$ cat src/rtl/bcd_timekeeper_pkg.sv
// Shared constants, alarm state encoding and BCD field validation for bcd_timekeeper.
package bcd_timekeeper_pkg;

  localparam int BCD_MAX    = 9;
  localparam int TENS_MAX   = 5;
  localparam int FIELD_W    = 8;
  localparam int MAX_FIELDS = 3;

  typedef enum logic [1:0] {
    ST_IDLE    = 2'd0,
    ST_ARMED   = 2'd1,
    ST_RINGING = 2'd2,
    ST_SNOOZE  = 2'd3
  } alarm_state_t;

  // True when v is a legal packed-BCD digit pair strictly below mod.
  function automatic logic field_valid(input logic [FIELD_W-1:0] v, input int unsigned mod);
    logic [3:0]  tens;
    logic [3:0]  ones;
    int unsigned dec;
    tens = v[7:4];
    ones = v[3:0];
    dec  = 32'(tens) * 32'd10 + 32'(ones);
    field_valid = (tens <= 4'(BCD_MAX)) && (ones <= 4'(BCD_MAX)) &&
                  ((mod != 32'd60) || (tens <= 4'(TENS_MAX))) && (dec < mod);
  endfunction

endpackage

$ cat src/rtl/bcd_timekeeper_field_counter.sv
// One packed-BCD digit pair counting 00..MOD-1 with load and a combinational carry-out.
module bcd_field_counter
  import bcd_timekeeper_pkg::*;
#(
  parameter int MOD = 60
) (
  input  logic               clk,
  input  logic               reset,
  input  logic               inc,
  input  logic               load,
  input  logic [FIELD_W-1:0] load_val,
  output logic [FIELD_W-1:0] value,
  output logic               carry
);

  localparam logic [3:0] MAX_TENS = 4'((MOD - 1) / 10);
  localparam logic [3:0] MAX_ONES = 4'((MOD - 1) % 10);

  logic [FIELD_W-1:0] r_value;
  logic               w_at_max;

  assign w_at_max = (r_value == {MAX_TENS, MAX_ONES});
  assign carry    = inc & w_at_max;
  assign value    = r_value;

  always_ff @(posedge clk) begin
    if (reset) begin
      r_value <= '0;
    end else if (load) begin
      r_value <= load_val;
    end else if (inc) begin
      if (w_at_max)
        r_value <= '0;
      else if (r_value[3:0] == 4'(BCD_MAX))
        r_value <= {r_value[7:4] + 4'd1, 4'd0};
      else
        r_value <= {r_value[7:4], r_value[3:0] + 4'd1};
    end
  end

endmodule

$ cat src/rtl/bcd_timekeeper.sv
// Packed-BCD timekeeper with validated loads and an alarm arm/ring/ack FSM.
// Optional snooze state is built only when SNOOZE_EN is defined.
module bcd_timekeeper
  import bcd_timekeeper_pkg::*;
#(
  parameter int N_FIELDS   = 2,
  parameter int TOP_MOD    = 60,
  parameter int PRESCALE   = 1,
  parameter int RING_LEN   = 60,
  parameter int SNOOZE_LEN = 300
) (
  input  logic                        clk,
  input  logic                        reset,
  input  logic                        tick_en,
  input  logic                        load,
  input  logic [FIELD_W*N_FIELDS-1:0] load_value,
  input  logic                        alarm_load,
  input  logic [FIELD_W*N_FIELDS-1:0] alarm_value,
  input  logic                        arm,
  input  logic                        ack,
  input  logic                        snooze,
  output logic [FIELD_W*N_FIELDS-1:0] time_bcd,
  output logic [FIELD_W*N_FIELDS-1:0] alarm_bcd,
  output logic                        ring,
  output logic                        wrap,
  output logic                        load_err
);

  localparam int TW   = FIELD_W * N_FIELDS;
  localparam int RC_W = $clog2(RING_LEN + 2);
  localparam int SC_W = $clog2(SNOOZE_LEN + 2);

  logic [TW-1:0]       r_alarm;
  logic [9:0]          r_presc;
  logic                r_upd;
  logic                r_wrap;
  logic                r_load_err;
  alarm_state_t        r_state;
  alarm_state_t        w_state_next;
  logic [RC_W-1:0]     r_ring_cnt;
  logic [RC_W-1:0]     w_ring_cnt_next;
  logic                w_presc_wrap;
  logic                w_inc;
  logic                w_inc_eff;
  logic                w_load_ok;
  logic                w_aload_ok;
  logic [N_FIELDS-1:0] w_fvalid;
  logic [N_FIELDS-1:0] w_afvalid;
  logic [N_FIELDS:0]   w_cin;

  assign w_presc_wrap = (r_presc == 10'(PRESCALE - 1));
  assign w_inc        = tick_en & w_presc_wrap;
  // Any load request in the same cycle swallows the increment.
  assign w_inc_eff    = w_inc & ~load;
  assign w_cin[0]     = w_inc_eff;
  assign w_load_ok    = load & (&w_fvalid);
  assign w_aload_ok   = alarm_load & (&w_afvalid);

  generate
    for (genvar gi = 0; gi < N_FIELDS; gi++) begin : g_field
      localparam int FMOD = (gi == N_FIELDS - 1) ? TOP_MOD : 60;
      assign w_fvalid[gi]  = field_valid(load_value[gi*FIELD_W +: FIELD_W], FMOD);
      assign w_afvalid[gi] = field_valid(alarm_value[gi*FIELD_W +: FIELD_W], FMOD);
      bcd_field_counter #(.MOD(FMOD)) u_field (
        .clk      (clk),
        .reset    (reset),
        .inc      (w_cin[gi]),
        .load     (w_load_ok),
        .load_val (load_value[gi*FIELD_W +: FIELD_W]),
        .value    (time_bcd[gi*FIELD_W +: FIELD_W]),
        .carry    (w_cin[gi+1])
      );
    end
  endgenerate

`ifdef SNOOZE_EN
  logic [SC_W-1:0] r_snz_cnt;
  logic [SC_W-1:0] w_snz_cnt_next;
`else
  logic [SC_W:0] w_unused_snooze;
  assign w_unused_snooze = {snooze, SC_W'(SNOOZE_LEN)};
`endif

  always_comb begin
    w_state_next    = r_state;
    w_ring_cnt_next = r_ring_cnt;
`ifdef SNOOZE_EN
    w_snz_cnt_next  = r_snz_cnt;
`endif
    case (r_state)
      ST_IDLE: begin
        if (arm) w_state_next = ST_ARMED;
      end
      ST_ARMED: begin
        if (!arm) begin
          w_state_next = ST_IDLE;
        end else if (r_upd && (time_bcd == r_alarm)) begin
          w_state_next    = ST_RINGING;
          w_ring_cnt_next = '0;
        end
      end
      ST_RINGING: begin
        if (!arm) begin
          w_state_next = ST_IDLE;
        end else if (ack) begin
          w_state_next = ST_ARMED;
`ifdef SNOOZE_EN
        end else if (snooze) begin
          w_state_next   = ST_SNOOZE;
          w_snz_cnt_next = '0;
`endif
        end else if (w_inc_eff && (RING_LEN != 0)) begin
          if (r_ring_cnt == RC_W'(RING_LEN - 1))
            w_state_next = ST_ARMED;
          else
            w_ring_cnt_next = r_ring_cnt + 1'b1;
        end
      end
`ifdef SNOOZE_EN
      ST_SNOOZE: begin
        if (!arm) begin
          w_state_next = ST_IDLE;
        end else if (ack) begin
          w_state_next = ST_ARMED;
        end else if (w_inc_eff) begin
          if (r_snz_cnt == SC_W'(SNOOZE_LEN - 1)) begin
            w_state_next    = ST_RINGING;
            w_ring_cnt_next = '0;
          end else begin
            w_snz_cnt_next = r_snz_cnt + 1'b1;
          end
        end
      end
`endif
      default: w_state_next = ST_IDLE;
    endcase
  end

  always_ff @(posedge clk) begin
    if (reset) begin
      r_alarm    <= '0;
      r_presc    <= '0;
      r_upd      <= 1'b0;
      r_wrap     <= 1'b0;
      r_load_err <= 1'b0;
      r_state    <= ST_IDLE;
      r_ring_cnt <= '0;
    end else begin
      if (w_aload_ok) r_alarm <= alarm_value;
      if (w_load_ok)
        r_presc <= '0;
      else if (tick_en)
        r_presc <= w_presc_wrap ? 10'd0 : r_presc + 10'd1;
      r_upd      <= w_load_ok | w_inc_eff;
      r_wrap     <= w_cin[N_FIELDS];
      r_load_err <= (load & ~w_load_ok) | (alarm_load & ~w_aload_ok);
      r_state    <= w_state_next;
      r_ring_cnt <= w_ring_cnt_next;
    end
  end

`ifdef SNOOZE_EN
  always_ff @(posedge clk) begin
    if (reset) r_snz_cnt <= '0;
    else       r_snz_cnt <= w_snz_cnt_next;
  end
`endif

  assign alarm_bcd = r_alarm;
  assign ring      = (r_state == ST_RINGING);
  assign wrap      = r_wrap;
  assign load_err  = r_load_err;

endmodule

$ cat config.mk
export PLATFORM = asap7
export DESIGN_NAME = bcd_timekeeper
export DESIGN_NICKNAME = d
export VERILOG_FILES = /design/src/rtl/bcd_timekeeper_pkg.sv /design/src/rtl/bcd_timekeeper_field_counter.sv /design/src/rtl/bcd_timekeeper.sv
export SDC_FILE = /design/constraint.sdc
export NUM_CORES = 1
export LEC_CHECK = 0
export ABC_AREA = 1
export BUFFER_PORTS_ARGS = -buffer_cell BUFx4_ASAP7_75t_R
export CELL_PAD_IN_SITES_DETAIL_PLACEMENT = 1
export CELL_PAD_IN_SITES_GLOBAL_PLACEMENT = 1
export CORE_AREA = 3 3 19.2 11.4
export CORNER = BC
export DETAILED_ROUTE_END_ITERATION = 6
export DIE_AREA = 0 0 22.2 14.4
export PLACE_DENSITY = 0.75
export SLEW_MARGIN = 20
export SYNTH_ARGS = -nofsm -noshare
export SYNTH_HDL_FRONTEND = slang
export SYNTH_SLANG_ARGS = --single-unit
$ cat constraint.sdc
# times in ps, capacitances in fF
create_clock -name clk -period 270 [get_ports clk]
set_input_delay 13.5 -clock clk [delete_from_list [all_inputs] [get_ports clk]]
set_output_delay 13.5 -clock clk [all_outputs]
set_load 2 [all_outputs]
==> impl_metrics.yaml <==
sta:
  fin_crit_ps: 221
  slew_headroom: 0.719
  slew_violations: 0
  fin_tns_setup_ps: 0
  fmax_ghz: 4.52
  hold_violations: 0
  rsz0062_at_grt: "false"
  worst_slew_pin_slew_ps: 89.9
  fin_crit_sh: 0.820
  clock_skew_ps: 3.64
  setup_viol: 0
  whs_ps: 1.12
yosys:
  syn_avg_cell_area_sq_um: 0.119
  ys_warn_count: 1
  synth_cell_type_count: 34
  yosys.area.top_type: "DFFHQNx1"
  ys_seq_area_frac: 0.299
  synth_flop_cell: "DFFHQNx1"
  synthAdderAreaFrac: 0
  synthXorXnorAreaFrac: 0.0682
  syn_nets: 475
  ys_top_cells_by_area: "DFFHQNx1 (30%), NAND2x1 (8.3%), OA21x2 (6.7%)"
  synthTopCellsByCount: "INVx1 (65), DFFHQNx1 (53), NAND2x1 (49), NOR2x1 (35), OA21x2 (34)"
  synth.most_common_cell: "INVx1"
  synth_cells: 435
  synth_comb_area_leader: "simple AND/OR/NAND/NOR gates"
  netlist_area_sq_um: 51.8
  async_flop_share: 0
  synth-simple-area-share: 0.310
  synth_compound_area_frac: 0.235
  synth_top_area_share: 0.299
  ys_ff_latch: 53
die:
  die_h_um: 14.4
  initial_core_util: 0.396
  die-area_sq_um: 320
  io_pins: 75
  rows: 30
  die_x_um: 22.2
  core_area_sq_um: 131
setup_path:
  crit_required_ps: 304
  cp_top_family: "simple AND/OR/NAND/NOR gates"
  crit_buf_inv: 1
  cp_max_fo: 7
  end_kind: "register"
  path_class: "register to register"
  cp_slowest_cell: "DFFHQNx1"
  cpPeakStageDelay_ps: 54
  worst_setup_path_start_kind: "register"
  cp.arrival_ps: 256
  crit_chain: "AND4x1 > AND3x1 > BUFx3 > NAND3x1 > OAI21x1 > NAND2x1 > AOI21x1"
clock_network:
  cts_max_path_buffers: 2
  post_cts_resize_count: 0
  cts_tree: "done"
  htreeDepth: 2
  cts-root-buf: "BUFx4"
  clock_sinks: 53
  cts_buffers: 5
  clk_latency_ps: 46
  path_clk_slew_ps: 25
global_route:
  grt_pass1_vias: 3948
  grt_usage: 0.0562
  grt_overflow: 0
  grt_pass1_wl_um: 2280
  grt_max_degree: 22
outcome:
  run_status: "finished clean"
final_layout:
  area_growth_pct: 22.9
  diodes: 0
  fill_cells: 922
  drive_gt1_frac: 0.376
  fin_nets: 576
min_path:
  hp-class: "input pin to register"
power:
  ir_drop_v: 0.00372
  leakagePower_nw: 42.6
  power_density_nw_per_um2: 9970
detailed_routing:
  drc_errors: 0
  drtAntennaViolNets: 0
  routed_wl_um: 1510
  drt-vias-per-instance: 6.94
  dr.pass1.iters: 2
  post_drt_wl_per_cell_um: 2.53
  num_vias: 4146
  drtIter0Drc: 94
placed_design:
  post-dp-hpwl_um: 1230
  port_buffers: 73
  gp_congestion: 0.575
job:
  drv_cap: 0
cell type report:
type | instances | area [sq um] | area share
Clock inverter | 2 | 0.175 | 0.00275
Tap cell | 60 | 1.75 | 0.0275
Inverter | 72 | 3.30 | 0.0518
Multi-Input combinational cell | 294 | 31.8 | 0.499
Sequential cell | 53 | 15.5 | 0.243
Timing Repair Buffer | 110 | 10.2 | 0.161
Clock buffer | 6 | 0.948 | 0.0149
per-stage QoR:
step	util	setup WS [ps]	std cells	area, sq um	power [mW]
finish	0.486	48.6	597	63.6	0.634
global route	0.486	37.6	597	63.6	0.651
CTS	0.486	51.1	596	63.5	0.636
detailed placement	0.460	24.2	557	60.1	0.426
global placement	0.460	25.8	557	60.1	0.426
floorplan	-	65.3	435	51.8	0.388
path summary, 6_finish.rpt:
| check | startpoint | to | slack [ps] | cells past startpoint |
|---|---|---|---|---|
| setup / recovery | r_presc[6] | g_field[1].u_field.value[2] | 49 | 7 |
| setup reg to reg | r_presc[6] | g_field[1].u_field.value[2] | 49 | 7 |
| hold / removal | tick_en | r_presc[8] | 1 | 5 |
| hold reg to reg | r_presc[8] | r_presc[8] | 42 | 1 |
timing repair:
action,4_1_cts,5_1_grt
hold buffers,31,1
setup buffers,0,0
hold endpoints to repair,37,1
routing by layer:
metal	up-vias	share of wire	track usage	routed length (um)
M5	0	0.033	0.0132	50
M7	-	0	0	0
M1	1623	-	-	-
M2	2263	0.46	0.146	696
M6	0	0	0	0
M3	214	0.38	0.0872	579
M4	46	0.12	0.0298	185
where the power goes:
group	internal (mW)	leakage [nW]	switching (mW)
Combinational	0.0592	32.9	0.0582
Clock	0.0994	0.968	0.110
Sequential	0.301	8.72	0.00703
layout by cell type, fill, tap and decap left out, drive strengths merged, types with 12 or more instances in the layout:
cell type and n:
OA21 34, OAI21 25, XOR2 15, INV 74
NAND2 50, BUF 116, AOI21 25, DFFHQN 53
NOR2 37, AO21 12, AND3 25, AND2 15
NAND3 14
sequential cells by signal, indices dropped and copies added, names as in the netlist:
| name | cells |
|---|---|
| wrap | 1 |
| g_field.u_field.value | 16 |
| load_err | 1 |
| r_state | 2 |
| alarm_bcd | 16 |
| r_ring_cnt | 6 |
| r_presc | 10 |
| r_upd | 1 |
worst reg2reg max path: stages, from the launching register on:
cell and delay [ps]:
DFFHQNx1 54, AND4x1 29, AND3x1 26, BUFx3 22, NAND3x1 16, OAI21x1 37
NAND2x1 16, AOI21x1 10
logic make-up (layout without fill, tap and decap cells):
group / after synthesis / after routing
buffers and inverters: 88 / 190
xor gates and xnor gates: 22 / 22
DFF: 53 / 53
AOI/OAI and AO/OA: 109 / 109
and+or+nand+nor: 163 / 163
(Power assumes the default switching activity.)
